$ cat src/rtl/slv_guard_rst_ctrl_if.sv
// Bundle between the slave guard, the reset sequencer and the subordinate.
// The sequencer takes the slave modport; whoever drives the request takes the master modport.
interface slv_guard_rst_ctrl_if #(
    parameter int CntWidth = 8,
    parameter int EvtWidth = 8
);
    logic                guard_ena_i;
    logic                rst_req_i;
    logic [CntWidth-1:0] rst_len_i;
    logic                isolate_o;
    logic                slv_rst_no;
    logic                rst_stat_o;
    logic                busy_o;
    logic [EvtWidth-1:0] evt_cnt_o;

    modport master (
        output guard_ena_i, rst_req_i, rst_len_i,
        input  isolate_o, slv_rst_no, rst_stat_o, busy_o, evt_cnt_o
    );

    modport slave (
        input  guard_ena_i, rst_req_i, rst_len_i,
        output isolate_o, slv_rst_no, rst_stat_o, busy_o, evt_cnt_o
    );
endinterface

$ cat src/rtl/slv_guard_rst_ctrl.sv
// Reset sequencer: isolate, hold subordinate reset, settle, then report completion.
// Outputs are decoded from registered state only; a started sequence always runs to DONE.
module slv_guard_rst_ctrl #(
    parameter int DrainCycles  = 4,
    parameter int SettleCycles = 2,
    parameter int CntWidth     = 8,
    parameter int EvtWidth     = 8
) (
    input  logic                   clk_i,
    input  logic                   rst_i,
    slv_guard_rst_ctrl_if.slave    bus
);

    if (DrainCycles < 1 || SettleCycles < 1 ||
        ((longint'(DrainCycles) - 1) >> CntWidth) != 0 ||
        ((longint'(SettleCycles) - 1) >> CntWidth) != 0) begin : g_bad_params
        $error("slv_guard_rst_ctrl: DrainCycles/SettleCycles out of range for CntWidth");
    end

    localparam logic [CntWidth-1:0] DRAIN_LD  = CntWidth'(DrainCycles - 1);
    localparam logic [CntWidth-1:0] SETTLE_LD = CntWidth'(SettleCycles - 1);

    typedef enum logic [2:0] {
        IDLE    = 3'd0,
        ISOLATE = 3'd1,
        ASSERT  = 3'd2,
        RELEASE = 3'd3,
        DONE    = 3'd4
    } state_t;

    state_t              state_q, state_d;
    logic [CntWidth-1:0] cnt_q, cnt_d;
    logic [EvtWidth-1:0] evt_q, evt_d;
    logic [CntWidth-1:0] len_ld;

    function automatic logic [EvtWidth-1:0] sat_inc(input logic [EvtWidth-1:0] v);
        return (&v) ? v : v + 1'b1;
    endfunction

    // A zero length still produces a one-cycle reset pulse.
    assign len_ld = (bus.rst_len_i == '0) ? '0 : bus.rst_len_i - 1'b1;

    always_ff @(posedge clk_i or posedge rst_i) begin
        if (rst_i) begin
            state_q <= IDLE;
            cnt_q   <= '0;
            evt_q   <= '0;
        end else begin
            state_q <= state_d;
            cnt_q   <= cnt_d;
            evt_q   <= evt_d;
        end
    end

    always_comb begin
        state_d = state_q;
        cnt_d   = cnt_q;
        evt_d   = evt_q;
        unique case (state_q)
            IDLE: begin
                if (bus.rst_req_i && bus.guard_ena_i) begin
                    state_d = ISOLATE;
                    cnt_d   = DRAIN_LD;
                end
            end
            ISOLATE: begin
                if (cnt_q == '0) begin
                    state_d = ASSERT;
                    cnt_d   = len_ld;
                end else begin
                    cnt_d = cnt_q - 1'b1;
                end
            end
            ASSERT: begin
                if (cnt_q == '0) begin
                    state_d = RELEASE;
                    cnt_d   = SETTLE_LD;
                end else begin
                    cnt_d = cnt_q - 1'b1;
                end
            end
            RELEASE: begin
                if (cnt_q == '0) begin
                    state_d = DONE;
                    evt_d   = sat_inc(evt_q);
                end else begin
                    cnt_d = cnt_q - 1'b1;
                end
            end
            DONE: begin
                if (!bus.rst_req_i) state_d = IDLE;
            end
            default: state_d = IDLE;
        endcase
    end

    assign bus.isolate_o  = (state_q != IDLE);
    assign bus.slv_rst_no = (state_q != ASSERT);
    assign bus.rst_stat_o = (state_q == DONE);
    assign bus.busy_o     = (state_q != IDLE);
    assign bus.evt_cnt_o  = evt_q;

endmodule

$ cat src/flat_wrapper.sv
// flat-port wrapper written by rule: the top's interface ports become plain ports
module slv_guard_rst_ctrl_flat 
#(
    parameter int DrainCycles  = 4,
    parameter int SettleCycles = 2,
    parameter int CntWidth     = 8,
    parameter int EvtWidth     = 8
)
  (clk_i, rst_i, bus_guard_ena_i, bus_rst_req_i, bus_rst_len_i, bus_isolate_o, bus_slv_rst_no, bus_rst_stat_o, bus_busy_o, bus_evt_cnt_o);
  slv_guard_rst_ctrl_if #(.CntWidth(CntWidth), .EvtWidth(EvtWidth)) bus_i ();
  input  logic clk_i;
  input  logic rst_i;
  input wire logic [$bits(bus_i.guard_ena_i)-1:0] bus_guard_ena_i;
  input wire logic [$bits(bus_i.rst_req_i)-1:0] bus_rst_req_i;
  input wire logic [$bits(bus_i.rst_len_i)-1:0] bus_rst_len_i;
  output wire logic [$bits(bus_i.isolate_o)-1:0] bus_isolate_o;
  output wire logic [$bits(bus_i.slv_rst_no)-1:0] bus_slv_rst_no;
  output wire logic [$bits(bus_i.rst_stat_o)-1:0] bus_rst_stat_o;
  output wire logic [$bits(bus_i.busy_o)-1:0] bus_busy_o;
  output wire logic [$bits(bus_i.evt_cnt_o)-1:0] bus_evt_cnt_o;
  assign bus_i.guard_ena_i = bus_guard_ena_i;
  assign bus_i.rst_req_i = bus_rst_req_i;
  assign bus_i.rst_len_i = bus_rst_len_i;
  assign bus_isolate_o = bus_i.isolate_o;
  assign bus_slv_rst_no = bus_i.slv_rst_no;
  assign bus_rst_stat_o = bus_i.rst_stat_o;
  assign bus_busy_o = bus_i.busy_o;
  assign bus_evt_cnt_o = bus_i.evt_cnt_o;
  slv_guard_rst_ctrl #(.DrainCycles(DrainCycles), .SettleCycles(SettleCycles), .CntWidth(CntWidth), .EvtWidth(EvtWidth)) u_core (.clk_i(clk_i), .rst_i(rst_i), .bus(bus_i));
endmodule
$ cat config.mk
export PLATFORM = ihp-sg13g2
export DESIGN_NAME = slv_guard_rst_ctrl_flat
export DESIGN_NICKNAME = d
export VERILOG_FILES = /design/src/rtl/slv_guard_rst_ctrl_if.sv /design/src/rtl/slv_guard_rst_ctrl.sv /design/src/flat_wrapper.sv
export SDC_FILE = /design/constraint.sdc
export NUM_CORES = 1
export LEC_CHECK = 0
export ABC_AREA = 1
export BUFFER_PORTS_ARGS = -buffer_cell sg13g2_buf_1
export CORE_MARGIN = 20
export CORE_UTILIZATION = 55
export DETAILED_ROUTE_END_ITERATION = 12
export GPL_TIMING_DRIVEN = 0
export HOLD_SLACK_MARGIN = 0.03
export PLACE_DENSITY = 0.8
export SYNTH_ARGS = -nofsm -noshare
export SYNTH_HDL_FRONTEND = slang
export SYNTH_SLANG_ARGS = --single-unit
$ cat constraint.sdc
create_clock -name clk_i -period 2 [get_ports clk_i]
set_clock_uncertainty 0.2 [all_clocks]
set_input_delay 0 -clock clk_i [delete_from_list [all_inputs] [get_ports clk_i]]
set_output_delay 0 -clock clk_i [all_outputs]
set_load 0.02 [all_outputs]
$ cat ihp-sg13g2_excerpts/config.mk
# From ihp-sg13g2/config.mk (excerpt)
# The design's config.mk overrides what is set with ?=.
export DONT_USE_CELLS += \
sg13g2_lgcp_1 \
sg13g2_sighold \
sg13g2_slgcp_1 \
sg13g2_dfrbp_2
export IO_PLACER_V ?= Metal2
export IO_PLACER_H ?= Metal3
export CORE_MARGIN ?= 17.5
export PLACE_DENSITY ?= 0.65
export MIN_ROUTING_LAYER    ?= Metal2
export MAX_ROUTING_LAYER    ?= Metal5
$ cat ihp-sg13g2_excerpts/tech.lef
# From ihp-sg13g2/lef/sg13g2_tech.lef (excerpt)
LAYER Metal2
  TYPE ROUTING ;
  DIRECTION VERTICAL ;
  PITCH 0.48 ;
  WIDTH 0.20 ;
END Metal2
LAYER Metal3
  TYPE ROUTING ;
  DIRECTION HORIZONTAL ;
  PITCH 0.42 ;
  WIDTH 0.20 ;
END Metal3
LAYER Metal4
  TYPE ROUTING ;
  DIRECTION VERTICAL ;
  PITCH 0.48 ;
  WIDTH 0.20 ;
END Metal4
LAYER Metal5
  TYPE ROUTING ;
  DIRECTION HORIZONTAL ;
  PITCH 0.42 ;
  WIDTH 0.20 ;
END Metal5
# From ihp-sg13g2/lef/sg13g2_stdcell.lef (excerpt)
SITE CoreSite
  CLASS CORE ;
  SIZE 0.48 BY 3.78 ;
END CoreSite
$ cat ihp-sg13g2_excerpts/setRC.tcl
# From ihp-sg13g2/setRC.tcl (excerpt)
# Resistance in kohm and capacitance in pF, per um of wire. Final timing uses extracted values instead.
set_layer_rc -layer Metal2 -resistance 2.53519E-03 -capacitance 1.69121E-04
set_layer_rc -layer Metal3 -resistance 1.54329E-03 -capacitance 1.82832E-04
set_layer_rc -layer Metal4 -resistance 6.31424E-04 -capacitance 1.66454E-04
set_layer_rc -layer Metal5 -resistance 6.84051E-04 -capacitance 8.57431E-05
set_wire_rc -signal -resistance 2.07259E-03 -capacitance 1.73072E-04
set_wire_rc -clock -resistance 2.48603E-03 -capacitance 1.44812E-04
$ cat ihp-sg13g2_excerpts/cells.lib
/* Excerpt of the cell library that the flow read, with its values unchanged. Cells: for some kinds
   of gate, the type with the most instances after synthesis of the first run. It also covers part
   of the worst setup path after layout of the first run. Delay tables are given for some arcs of
   that path, cut to the rows and columns near its slews and loads. Everything else is left out. */
/* ihp-sg13g2/lib/sg13g2_stdcell_typ_1p20V_25C.lib */
library (sg13g2_stdcell_typ_1p20V_25C) {
  delay_model : table_lookup;
  capacitive_load_unit (1,pf);
  leakage_power_unit : "1pW";
  time_unit : "1ns";
  voltage_unit : "1V";
  nom_temperature : 25;
  nom_voltage : 1.2;
  operating_conditions (sg13g2_stdcell_typ_1p20V_25C) {
    process : 1;
    temperature : 25;
    voltage : 1.2;
  }
  lu_table_template (TIMING_DELAY_7x7ds1) {
    variable_1 : input_net_transition;
    variable_2 : total_output_net_capacitance;
  }
  cell (sg13g2_dfrbpq_1) {
    area : 48.9888;
    cell_leakage_power : 510.516;
    pin (Q) {
      direction : "output";
      function : "IQ";
      max_capacitance : 0.3;
      timing () {
        related_pin : "CLK";
        timing_sense : non_unate;
        timing_type : rising_edge;
        cell_fall (TIMING_DELAY_7x7ds1) {
          index_1 ("0.0186, 0.0966, 0.174");
          index_2 ("0.001, 0.0234");
          values ( \
            "0.154285, 0.209118", \
            "0.191894, 0.246853", \
            "0.217177, 0.272107" \
          );
        }
      }
    }
    pin (CLK) {
      direction : "input";
      capacitance : 0.00276968;
      rise_capacitance : 0.00296935;
      fall_capacitance : 0.00253673;
    }
    pin (D) {
      direction : "input";
      capacitance : 0.00141962;
      rise_capacitance : 0.00140953;
      fall_capacitance : 0.00142972;
    }
    pin (RESET_B) {
      direction : "input";
      capacitance : 0.00508666;
      rise_capacitance : 0.00509659;
      fall_capacitance : 0.00507838;
    }
    ff (IQ,IQN) {
      clear : "RESET_B'";
      clocked_on : "CLK";
      next_state : "D";
    }
  }
  cell (sg13g2_dlygate4sd3_1) {
    area : 16.3296;
    pin (X) {
      direction : "output";
      function : "A";
      max_capacitance : 0.3;
      timing () {
        related_pin : "A";
        timing_sense : positive_unate;
        timing_type : combinational;
        cell_fall (TIMING_DELAY_7x7ds1) {
          index_1 ("0.0186, 0.0966");
          index_2 ("0.001, 0.0234");
          values ( \
            "0.35893, 0.437052", \
            "0.402075, 0.480173" \
          );
        }
      }
    }
    pin (A) {
      direction : "input";
      capacitance : 0.00150175;
      rise_capacitance : 0.00148316;
      fall_capacitance : 0.00152035;
    }
  }
  cell (sg13g2_inv_1) {
    area : 5.4432;
    cell_leakage_power : 63.0032;
    pin (Y) {
      direction : "output";
      function : "!(A)";
      max_capacitance : 0.3;
    }
    pin (A) {
      direction : "input";
      capacitance : 0.00286745;
      rise_capacitance : 0.0029192;
      fall_capacitance : 0.00281571;
    }
  }
  cell (sg13g2_nand2_1) {
    area : 7.2576;
    cell_leakage_power : 81.2456;
    pin (Y) {
      direction : "output";
      function : "!(A*B)";
      max_capacitance : 0.3;
      timing () {
        related_pin : "B";
        timing_sense : negative_unate;
        timing_type : combinational;
        cell_rise (TIMING_DELAY_7x7ds1) {
          index_1 ("0.0186, 0.0966");
          index_2 ("0.001, 0.0234, 0.039");
          values ( \
            "0.0264791, 0.090237, 0.133536", \
            "0.0522366, 0.133473, 0.178013" \
          );
        }
      }
    }
    pin (A) {
      direction : "input";
      capacitance : 0.00288593;
      rise_capacitance : 0.00292764;
      fall_capacitance : 0.00284422;
    }
    pin (B) {
      direction : "input";
      capacitance : 0.00297812;
      rise_capacitance : 0.00309603;
      fall_capacitance : 0.0028602;
    }
  }
  cell (sg13g2_nand3_1) {
    area : 9.072;
    pin (Y) {
      direction : "output";
      function : "!(A*B*C)";
      max_capacitance : 0.3;
      timing () {
        related_pin : "A";
        timing_sense : negative_unate;
        timing_type : combinational;
        cell_fall (TIMING_DELAY_7x7ds1) {
          index_1 ("0.0966, 0.174");
          index_2 ("0.001, 0.0234");
          values ( \
            "0.0694206, 0.217081", \
            "0.0856332, 0.252329" \
          );
        }
      }
      timing () {
        related_pin : "B";
        timing_sense : negative_unate;
        timing_type : combinational;
        cell_fall (TIMING_DELAY_7x7ds1) {
          index_1 ("0.0966, 0.174");
          index_2 ("0.001, 0.0234");
          values ( \
            "0.0793009, 0.223065", \
            "0.0964369, 0.254611" \
          );
        }
      }
    }
    pin (A) {
      direction : "input";
      capacitance : 0.00287977;
      rise_capacitance : 0.00291574;
      fall_capacitance : 0.0028438;
    }
    pin (B) {
      direction : "input";
      capacitance : 0.00300949;
      rise_capacitance : 0.00311491;
      fall_capacitance : 0.00290407;
    }
    pin (C) {
      direction : "input";
      capacitance : 0.00297917;
      rise_capacitance : 0.00310025;
      fall_capacitance : 0.00285809;
    }
  }
  cell (sg13g2_nor2_2) {
    area : 10.8864;
    pin (Y) {
      direction : "output";
      function : "!(A+B)";
      max_capacitance : 0.3;
      timing () {
        related_pin : "A";
        timing_sense : negative_unate;
        timing_type : combinational;
        cell_rise (TIMING_DELAY_7x7ds1) {
          index_1 ("0.0186, 0.0966");
          index_2 ("0.001, 0.0234, 0.039");
          values ( \
            "0.0393946, 0.106203, 0.15156", \
            "0.0627281, 0.136898, 0.183051" \
          );
        }
      }
      timing () {
        related_pin : "B";
        timing_sense : negative_unate;
        timing_type : combinational;
        cell_rise (TIMING_DELAY_7x7ds1) {
          index_1 ("0.174, 0.3294, 0.6408");
          index_2 ("0.0234, 0.039");
          values ( \
            "0.161613, 0.212425", \
            "0.204997, 0.266687", \
            "0.26652, 0.346924" \
          );
        }
      }
    }
    pin (A) {
      direction : "input";
      capacitance : 0.00580332;
      rise_capacitance : 0.0057576;
      fall_capacitance : 0.00584904;
    }
    pin (B) {
      direction : "input";
      capacitance : 0.00560432;
      rise_capacitance : 0.00575112;
      fall_capacitance : 0.00545751;
    }
  }
}
Word level (Yosys, flattened, before mapping)
Cells that the tools add are included. W data, S select, Z words.

Input port bits: 12. Register bits: 19.

Mux-type cells: 12. Equality and inequality tests: 11. Bitwise operators: 1. Reduce and logical (&&, ||, !) cells: 10. Add/subtract/negate cells: 3.

Operators with widths (number): $mux W8 (5); $pmux W8 S4 (1); $logic_not A8 Y1 (2); $sub A8 B1 Y8 const B (2); $mux W3 (5); $pmux W3 S5 (1); $add A8 B1 Y8 const B (1); $ne A2 B1 Y1 const B (4); $reduce_and A8 Y1 (1); $eq A3 B2 Y1 const B (2); $reduce_and A3 Y1 (2); $reduce_and A5 Y1 (1); $ne A2 B2 Y1 const B (2); $reduce_bool A4 Y1 (1); $eq A3 B1 Y1 const B (1); $eq A3 B3 Y1 const B (1); $logic_not A3 Y1 (1); $ne A3 B2 Y1 const B (1); $reduce_bool A3 Y1 (1); $logic_and A1 B1 Y1 (1); $not A1 Y1 (1).

Depth between registers and ports, before layout
Gate-level depths: netlist of the first run.

Depth after elaboration: 4. Depth in mapped cells: 11.

Worst setup path before layout of the first run
Ideal clock, no wire load.

Path type: register -> register. From: register u_core.cnt_q[0]. To: register u_core.evt_q[3], in the netlist u_core.bus.evt_cnt_o[3]. Clock period less this slack: 1419 ps. Arrival: 1094 ps. Cell stages (with the launch flop): 10. Path buffers: 0. Setup slack: 581 ps. Setup time: 125 ps. Cell sequence: dfrbpq_1 nor2_2 nand4_1 nor3_2 nand3_1 inv_2 nand2_2 inv_2 nand2_1 xnor2_1.

Cells in the longest elaborated chain, start to end: 2.

Ends and longest elaborated chain: start: declaration (RTL line slv_guard_rst_ctrl.sv:32) `logic [CntWidth-1:0] cnt_q, cnt_d;`; start signal: assignment (RTL line slv_guard_rst_ctrl.sv:50) `cnt_q <= cnt_d;`; $logic_not A8 Y1 (RTL line slv_guard_rst_ctrl.sv:83) `if (cnt_q == '0) begin`; $reduce_and A3 Y1 (no source line); end signal: assignment (RTL line slv_guard_rst_ctrl.sv:51) `evt_q <= evt_d;`; end: declaration (RTL line slv_guard_rst_ctrl.sv:33) `logic [EvtWidth-1:0] evt_q, evt_d;`.

No other way between the ends. A chain may end at the register's enable or synchronous reset.

Worst setup path after layout of the first run
From: register u_core.cnt_q[1]. To: register u_core.cnt_q[7].

Cells in the longest elaborated chain, start to end: 3. Elaborated cells between the ends (all ways): 8.

Ends and longest elaborated chain (RTL line): $sub A8 B1 Y8 / $logic_not A8 Y1 (equally long branches); $mux W8, or another cell as far along (slv_guard_rst_ctrl.sv:83); $pmux W8 S4 / $reduce_and A3 Y1 (equally long branches).

Parallel ways exist; a longest one is shown, timed or not. The select of a mux whose other input is x is not followed.

Cells and area after synthesis of the first run, for the excerpt's cell types
Cells by type: nand2_1 (number 52, area of all instances 377.4 um2); inv_1 (number 22, area of all instances 119.8 um2); dfrbpq_1 (number 19, area of all instances 930.8 um2); nand3_1 (number 15, area of all instances 136.1 um2); nor2_2 (number 3, area of all instances 32.7 um2); other types (15) (number 59, area of all instances 600.6 um2); all cells (number 170, area of all instances 2197.2 um2).

Worst setup path after layout of the first run, arc by arc
Extracted parasitics: loads include the wires, and delays are computed at the effective capacitance, not at the whole load.

Path type: register -> register. Clock arrival at the launching flip-flop: 0.1927 ns.

Arc by arc: dfrbpq_1 (pins CLK to Q, edge in and out rise to fall, input wire delay 0.0000 ns, input transition 0.0617 ns, load 0.0203 pF, arc delay 0.2223 ns); nor2_2 (pins A to Y, edge in and out fall to rise, input wire delay 0.0004 ns, input transition 0.0701 ns, load 0.0184 pF, arc delay 0.1106 ns); nand3_1 (pins A to Y, edge in and out rise to fall, input wire delay 0.0001 ns, input transition 0.0976 ns, load 0.0155 pF, arc delay 0.1650 ns); nor3_2 (pins C to Y, edge in and out fall to rise, input wire delay 0.0002 ns, input transition 0.1530 ns, load 0.0120 pF, arc delay 0.1342 ns); nand3_1 (pins B to Y, edge in and out rise to fall, input wire delay 0.0001 ns, input transition 0.1240 ns, load 0.0228 pF, arc delay 0.2302 ns); nor2_2 (pins B to Y, edge in and out fall to rise, input wire delay 0.0001 ns, input transition 0.2098 ns, load 0.0269 pF, arc delay 0.1833 ns); nand3_1 (pins A to Y, edge in and out rise to fall, input wire delay 0.0003 ns, input transition 0.1528 ns, load 0.0035 pF, arc delay 0.0995 ns); dlygate4sd3_1 (pins A to X, edge in and out fall to fall, input wire delay 0.0000 ns, input transition 0.0751 ns, load 0.0042 pF, arc delay 0.4015 ns); nand2_1 (pins B to Y, edge in and out fall to rise, input wire delay 0.0000 ns, input transition 0.0403 ns, load 0.0028 pF, arc delay 0.0391 ns).

Arrival: 1.7794 ns. Data required time: 1.8832 ns. Setup slack: 0.1038 ns.

==> results.json, run 1 <==
{
  "cts.root.buffer_cell": "buf_2",
  "tapcell.inserted": 0,
  "setup_violations": 0,
  "finalHoldViolations": 0,
  "critPathMaxFanout": 7,
  "source_to_sink_clock_delay_at_the_later_pin_of_the_worst_skew_pair_ns": 0.19,
  "vias": 1190,
  "place.detailed.instances": 196,
  "yosys-mux-area-fraction_pct": 0,
  "cp.depth": 8,
  "metal3_wire_len_mm": 1.68,
  "shortest_period_the_worst_path_allows_ns": 1.90,
  "synth_simple_gate_area_share_pct": 37.5,
  "power_switching_share_pct": 35.6,
  "clockBufferDepth": 2,
  "finalCritPeriodShare_pct": 94.8,
  "diodes": 0,
  "num_io_pins": 24,
  "cts.clk_slew.worst_paths_ns": 0.06,
  "core_area_sq_mm": 0.00380,
  "dp_hpwl_mm": 3.21,
  "sequentialPowerShare_pct": 48.7,
  "yosysUniqueCellTypes": 20,
  "h_tree_depth": 2,
  "detail_route.iter0.violations": 96,
  "syn-instance-count": 170,
  "initial_core_util_pct": 57.8,
  "power.combinational.fraction_pct": 42.4,
  "number_of_nets_in_the_synthesized_netlist": 182,
  "fin_area_sq_mm": 0.00266,
  "reg2regPathDepth": 8,
  "yosys_register_bits": 19,
  "cp.buffers_inverters": 1,
  "routed.top_layer": "Metal4",
  "dominant_combinational_cell_family_by_area_after_synthesis": "simple AND/OR/NAND/NOR gates",
  "crit-reg2reg-launch": "u_core.cnt_q[1]$_DFFE_PP0P_",
  "clock_power_share_pct": 8.8,
  "power-per-cell-area_mw_per_mm2": 567,
  "clock_tree_from_tritoncts": "built",
  "wl_metal2_mm": 2.38,
  "drt_pre_antenna_iters": 4,
  "ir_drop_mv": 7.35,
  "fp.dieArea_sq_mm": 0.0107,
  "total_net_switching_power_mw": 0.537,
  "end_kind": "flop",
  "timing.critical_path.to": "u_core.cnt_q[7]$_DFFE_PP0P_",
  "placedInstanceArea_sq_mm": 0.00239,
  "tritoncts_sink_count": 19,
  "grt_usage_pct": 6.02,
  "worst_pin_slew_ns": 0.247,
  "fin_nets": 229,
  "layout.cells.most_common": "nand2_1",
  "crit_path_top_delay_cell": "dlygate4sd3_1",
  "drt_drc_violations_left": 0,
  "worst_r2r_endpoint": "u_core.cnt_q[7]$_DFFE_PP0P_",
  "numCtsBuffers": 5,
  "p_leak_nw": 87.9,
  "die_height_microns": 103,
  "core.rowCount": 16,
  "finalMaxSlewViolations": 0,
  "globalRouteOverflowTotal": 0,
  "seq_area_frac_synth_pct": 42.4,
  "mostFrequentLayoutCells": "52 x nand2_1, 28 x buf_1, 23 x inv_1",
  "dr_wl_metal4_microns": 184,
  "outcome": "finished clean",
  "critPathMostFrequentCell": "nand3_1",
  "min-delay-path-class": "reg -> reg",
  "xor_xnor_share_of_the_synthesized_area_pct": 8.59,
  "port-buffer-count": 23,
  "num-fill-cells": 183,
  "synthesis.area_per_instance_sq_um": 12.9,
  "syn2layout_area_growth_pct": 21.1,
  "timing.critical_path.arrival_ns": 1.78,
  "grt_start_max_net_pins": 9,
  "critical_path.startpoint": "u_core.cnt_q[1]$_DFFE_PP0P_",
  "number_of_global_route_vias_before_repair": 1157,
  "worst_slew_margin_rel_pct": 90.1,
  "worst_path_required_time_ns": 1.88,
  "fmax_ghz": 0.527,
  "ant_nets": 0,
  "drt-wirelength-per-cell_microns": 19.6,
  "floorplan.die.width_microns": 103,
  "detail_route.wirelength_mm": 4.24,
  "share_of_the_synthesized_area_in_compound_gates_ao_oa_aoi_oai_pct": 5.12,
  "max_cap_viol_count": 0,
  "synthesis.yosys.warnings": 1,
  "reg2reg_setup_slack_ns": 0.10,
  "syn-cell-area_sq_mm": 0.00220,
  "gp_routability_congestion": 0.531,
  "power.internal_mw": 0.971,
  "non_filler_cells_in_the_finished_layout": 216,
  "timing.critical_path.cells": "nor2_2 -> nand3_1 -> nor3_2 -> nand3_1 -> nor2_2 -> nand3_1 -> dlygate4sd3_1 -> nand2_1",
  "layout-drive-gt1-share_pct": 6.94,
  "startpoint_type": "flop",
  "grt_first_pass_wirelength_mm": 6.95,
  "viasPerCell": 5.51,
  "crit_type": "reg -> reg",
  "critPathTopFamily": "simple AND/OR/NAND/NOR gates",
  "critical_path.max_stage_delay_ns": 0.40,
  "pins_over_their_fanout_limit": 0,
  "antenna_found_initial": 0
}
## metal layers
metal,global-route usage [%],vias to the layer above
Metal1,-,637
Metal3,7.77,30
Metal4,0.276,0
Metal2,17.4,523
Metal5,0,-
## state kept, by name, summed over array words and instances (netlist names)
| name | cells |
|---|---|
| u_core.bus.evt_cnt_o | 8 |
| u_core.state_q | 3 |
| u_core.cnt_q | 8 |
## timing repair
item / 4_1_cts / 5_1_grt
setup buffers: 0 / 1
resized for setup: 0 / 1
endpoints found under the hold margin: 14 / 0
setup endpoints to repair: 0 / 1
hold buffers: 13 / 0
## power groups by stage
stage	Combinational (mW)	Sequential (mW)	Clock (mW)
global route	0.730	0.743	0.153
CTS	0.624	0.736	0.139
global placement	0.572	0.741	0
floorplan	0.448	0.746	0
detailed placement	0.598	0.744	0
finish	0.640	0.735	0.133
## worst min path at each step
stage | to | from | depth (start not counted) | slack (ns)
6_report | u_core.bus.evt_cnt_o[4]$_DFFE_PP0P_ | u_core.bus.evt_cnt_o[4]$_DFFE_PP0P_ | 1 | 0.09
5_1_grt | u_core.bus.evt_cnt_o[4]$_DFFE_PP0P_ | u_core.bus.evt_cnt_o[4]$_DFFE_PP0P_ | 1 | 0.12
4_1_cts | u_core.bus.evt_cnt_o[4]$_DFFE_PP0P_ | u_core.bus.evt_cnt_o[4]$_DFFE_PP0P_ | 1 | 0.1
3_5_place_dp | u_core.cnt_q[7]$_DFFE_PP0P_ | bus_rst_len_i[7] | 3 | -0.002
3_3_place_gp | u_core.cnt_q[7]$_DFFE_PP0P_ | bus_rst_len_i[7] | 3 | -0.02
2_1_floorplan | u_core.cnt_q[7]$_DFFE_PP0P_ | bus_rst_len_i[7] | 2 | -0.09
## cells by family after synthesis
group,count (synthesis)
buf+inv,25
simple gates,101
compound gates,12
flops,19
xor+xnor,13
## final cells by class
type	count	area, sq um	area share [%]
flip-flops and latches	19	931	35.0
plain buffers	1	7.26	0.273
multi-input cells	126	1130	42.5
clock inverters	1	5.44	0.204
clock buffers	5	45.4	1.70
repair buffers	40	408	15.3
inverters	24	134	5.04
## synthesized netlist by cell type (all sizes together)
cell / count / area, sq um
nand2b: 4 / 36.3
a21o: 1 / 12.7
nor2: 18 / 142
nor2b: 4 / 36.3
a21oi: 5 / 45.4
nand4: 2 / 21.8
nand3: 15 / 136
o21ai: 6 / 54.4
nand2: 54 / 399
nor4: 1 / 10.9
nor3: 3 / 41.7
dfrbpq: 19 / 931
xnor2: 12 / 174
xor2: 1 / 14.5
inv: 24 / 134
buf: 1 / 7.26
## through the flow
stage	hold slack, ns	setup TNS [ns]	power [mW]	utilization (%)	setup slack, ns
final	0.0921	0	1.51	70.0	0.104
after global routing	0.115	-0.0122	1.63	70.0	-0.0122
after CTS	0.0965	0	1.50	69.7	0.162
after detailed placement	-0.00234	0	1.34	62.7	0.291
after global placement	-0.0170	0	1.31	62.2	0.356
after floorplan	-0.0934	0	1.19	-	0.581
Note: power is estimated with default switching activity, not from simulation.
==> run 2: changes to the inputs <==
- CELL_PAD_IN_SITES_DETAIL_PLACEMENT: default -> 0
- CELL_PAD_IN_SITES_GLOBAL_PLACEMENT: default -> 1
- CORE_UTILIZATION: 55 -> 37
- PLACE_DENSITY: 0.8 -> default
- PLACE_DENSITY_LB_ADDON: default -> 0.1
==> run 2 against run 1 <==
Effect of this change: cell area fell by 0.75%; sequential share of layout area rose by 0.26 points; flip-flop and latch count did not move; routed wire length fell by 9.3%; combinational power fell by 4.5%; sequential power barely moved; critical endpoint is now u_core.state_q[2]$_DFFE_PP0P_; largest power group unchanged.
==> results.json, run 2 (synthesis gave the netlist of run 1 again) <==
{
  "critical_path.max_stage_delay_ns": 0.37,
  "viasPerCell": 4.99,
  "numCtsBuffers": 5,
  "fin_nets": 227,
  "initial_core_util_pct": 39.8,
  "grt_usage_pct": 4.26,
  "setup_violations": 0,
  "min-delay-path-class": "in -> reg",
  "h_tree_depth": 2,
  "power-per-cell-area_mw_per_mm2": 579,
  "clockBufferDepth": 2,
  "core_area_sq_mm": 0.00552,
  "floorplan.die.width_microns": 117,
  "reg2regPathDepth": 8,
  "worst_path_required_time_ns": 1.87,
  "num-fill-cells": 334,
  "worst_r2r_endpoint": "u_core.state_q[2]$_DFFE_PP0P_",
  "number_of_global_route_vias_before_repair": 1120,
  "clock_tree_from_tritoncts": "built",
  "outcome": "finished clean",
  "fin_area_sq_mm": 0.00264,
  "critPathMaxFanout": 4,
  "worst_hold_path.num_cells": 7,
  "grt_first_pass_wirelength_mm": 6.54,
  "fin_tns_setup_ns": 0,
  "cts_resized": 0,
  "core.rowCount": 19,
  "antenna_found_initial": 0,
  "multi_input_comb_area_sq_mm": 0.00112,
  "cts.root.buffer_cell": "buf_4",
  "beginning_of_the_worst_hold_path": "bus_rst_len_i[2]",
  "syn2layout_area_growth_pct": 20.2,
  "grt_start_max_net_pins": 9,
  "finalMaxSlewViolations": 0,
  "cp.buffers_inverters": 2,
  "source_to_sink_clock_delay_at_the_later_pin_of_the_worst_skew_pair_ns": 0.19,
  "globalRouteOverflowTotal": 0,
  "fp.dieArea_sq_mm": 0.0137,
  "finalHoldViolations": 0,
  "critPathMostFrequentCell": "nand3_1",
  "crit_path_top_delay_cell": "dlygate4sd3_1",
  "worst_pin_slew_ns": 0.267,
  "reg2reg_setup_slack_ns": 0.17,
  "dp_hpwl_mm": 3.17,
  "pins_over_their_fanout_limit": 0,
  "die_height_microns": 117,
  "port-buffer-count": 23,
  "drt_pre_antenna_iters": 4,
  "crit-reg2reg-launch": "u_core.cnt_q[0]$_DFFE_PP0P_",
  "holdPathEnd": "u_core.cnt_q[2]$_DFFE_PP0P_",
  "layout.cells.most_common": "nand2_1",
  "startpoint_type": "flop",
  "tapcell.inserted": 0,
  "max_cap_viol_count": 0,
  "layout-drive-gt1-share_pct": 6.54,
  "detail_route.iter0.violations": 24,
  "area.sequential_sq_um": 931,
  "fmax_ghz": 0.546,
  "vias": 1068,
  "timing.critical_path.arrival_ns": 1.70,
  "crit_type": "reg -> reg",
  "ir_drop_mv": 6.22,
  "ant_nets": 0,
  "tritoncts_sink_count": 19,
  "timing.critical_path.cells": "nor2_2 -> nand3_1 -> nor3_2 -> nand3_1 -> a21oi_1 -> inv_1 -> o21ai_1 -> dlygate4sd3_1",
  "critPathTopFamily": "simple AND/OR/NAND/NOR gates",
  "worst_slew_margin_rel_pct": 89.4,
  "p_leak_nw": 192,
  "diodes": 0,
  "detail_route.wirelength_mm": 3.85,
  "shortest_period_the_worst_path_allows_ns": 1.83,
  "num_io_pins": 24,
  "mostFrequentLayoutCells": "52 x nand2_1, 29 x buf_1, 23 x inv_1",
  "rsz0062_at_grt": "false",
  "drt-wirelength-per-cell_microns": 18.0,
  "cts.clk_slew.worst_paths_ns": 0.04,
  "end_kind": "flop",
  "finalCritPeriodShare_pct": 91.6,
  "gp_routability_congestion": 0.505,
  "drt_drc_violations_left": 0,
  "placedInstanceArea_sq_mm": 0.00239
}
[run 2: changes by cell type in the layout (fill, tap and decap cells not counted)]
| cell | change |
|---|---|
| dlygate4sd3_1 | -3 |
| buf_2 | -5 |
| buf_4 | +5 |
| buf_1 | +1 |
| a21oi_2 | -1 |
| a21oi_1 | +1 |
[run 2: how the worst max path moves through the flow]
stage	from	endpoint	slack (ns)	depth (start not counted)
after floorplan	u_core.cnt_q[0]$_DFFE_PP0P_	u_core.bus.evt_cnt_o[3]$_DFFE_PP0P_	0.58	9
after global placement	u_core.cnt_q[0]$_DFFE_PP0P_	u_core.cnt_q[0]$_DFFE_PP0P_	0.24	8
final	u_core.cnt_q[0]$_DFFE_PP0P_	u_core.state_q[2]$_DFFE_PP0P_	0.17	8
after detailed placement	u_core.cnt_q[0]$_DFFE_PP0P_	u_core.cnt_q[0]$_DFFE_PP0P_	0.26	8
after CTS	u_core.cnt_q[0]$_DFFE_PP0P_	u_core.cnt_q[7]$_DFFE_PP0P_	0.15	8
after global routing	u_core.cnt_q[0]$_DFFE_PP0P_	u_core.state_q[2]$_DFFE_PP0P_	0.008	8
[run 2: cell type report]
type                            instances  share of cell area [%]
Buffer                                  1                   0.275
Clock buffer                            5                    2.75
Clock inverter                          1                   0.206
Inverter                               24                    5.08
Multi-Input combinational cell        126                    42.6
Sequential cell                        19                    35.2
Timing Repair Buffer                   38                    13.9
[run 2: worst register-to-register path, stage by stage, from the launching register on]
cell,delay (ns)
dfrbpq_1,0.22
nor2_2,0.10
nand3_1,0.16
nor3_2,0.13
nand3_1,0.20
a21oi_1,0.18
inv_1,0.07
o21ai_1,0.08
dlygate4sd3_1,0.37
[run 2: power breakdown]
part           switching (mW)  internal [mW]
clock                  0.0880         0.0934
combinational           0.378          0.233
sequential             0.0519          0.685
total                   0.518           1.01
[run 2: what timing repair did]
item,4_1_cts,5_1_grt
hold buffers,10,0
setup buffers,0,2
hold endpoints to repair,9,0
endpoints found under the setup margin,0,1
[run 2: routing by layer]
metal,vias to the layer above,track usage [%],wire length (microns)
Metal2,429,11.0,2180
Metal5,-,0,0
Metal3,6,6.49,1600
Metal1,633,-,-
Metal4,0,0.138,62
[run 2: metrics by stage]
step,std cells,setup WS (ns),hold slack [ns],power (mW),util [%]
2_1_floorplan,170,0.581,-0.0934,1.19,-
3_3_place_gp,193,0.243,-0.0146,1.34,42.9
3_5_place_dp,196,0.263,-0.0158,1.34,43.3
4_1_cts,212,0.150,0.0390,1.55,47.6
5_1_grt,214,0.00813,0.0677,1.66,47.9
6_report,214,0.168,0.0350,1.53,47.9
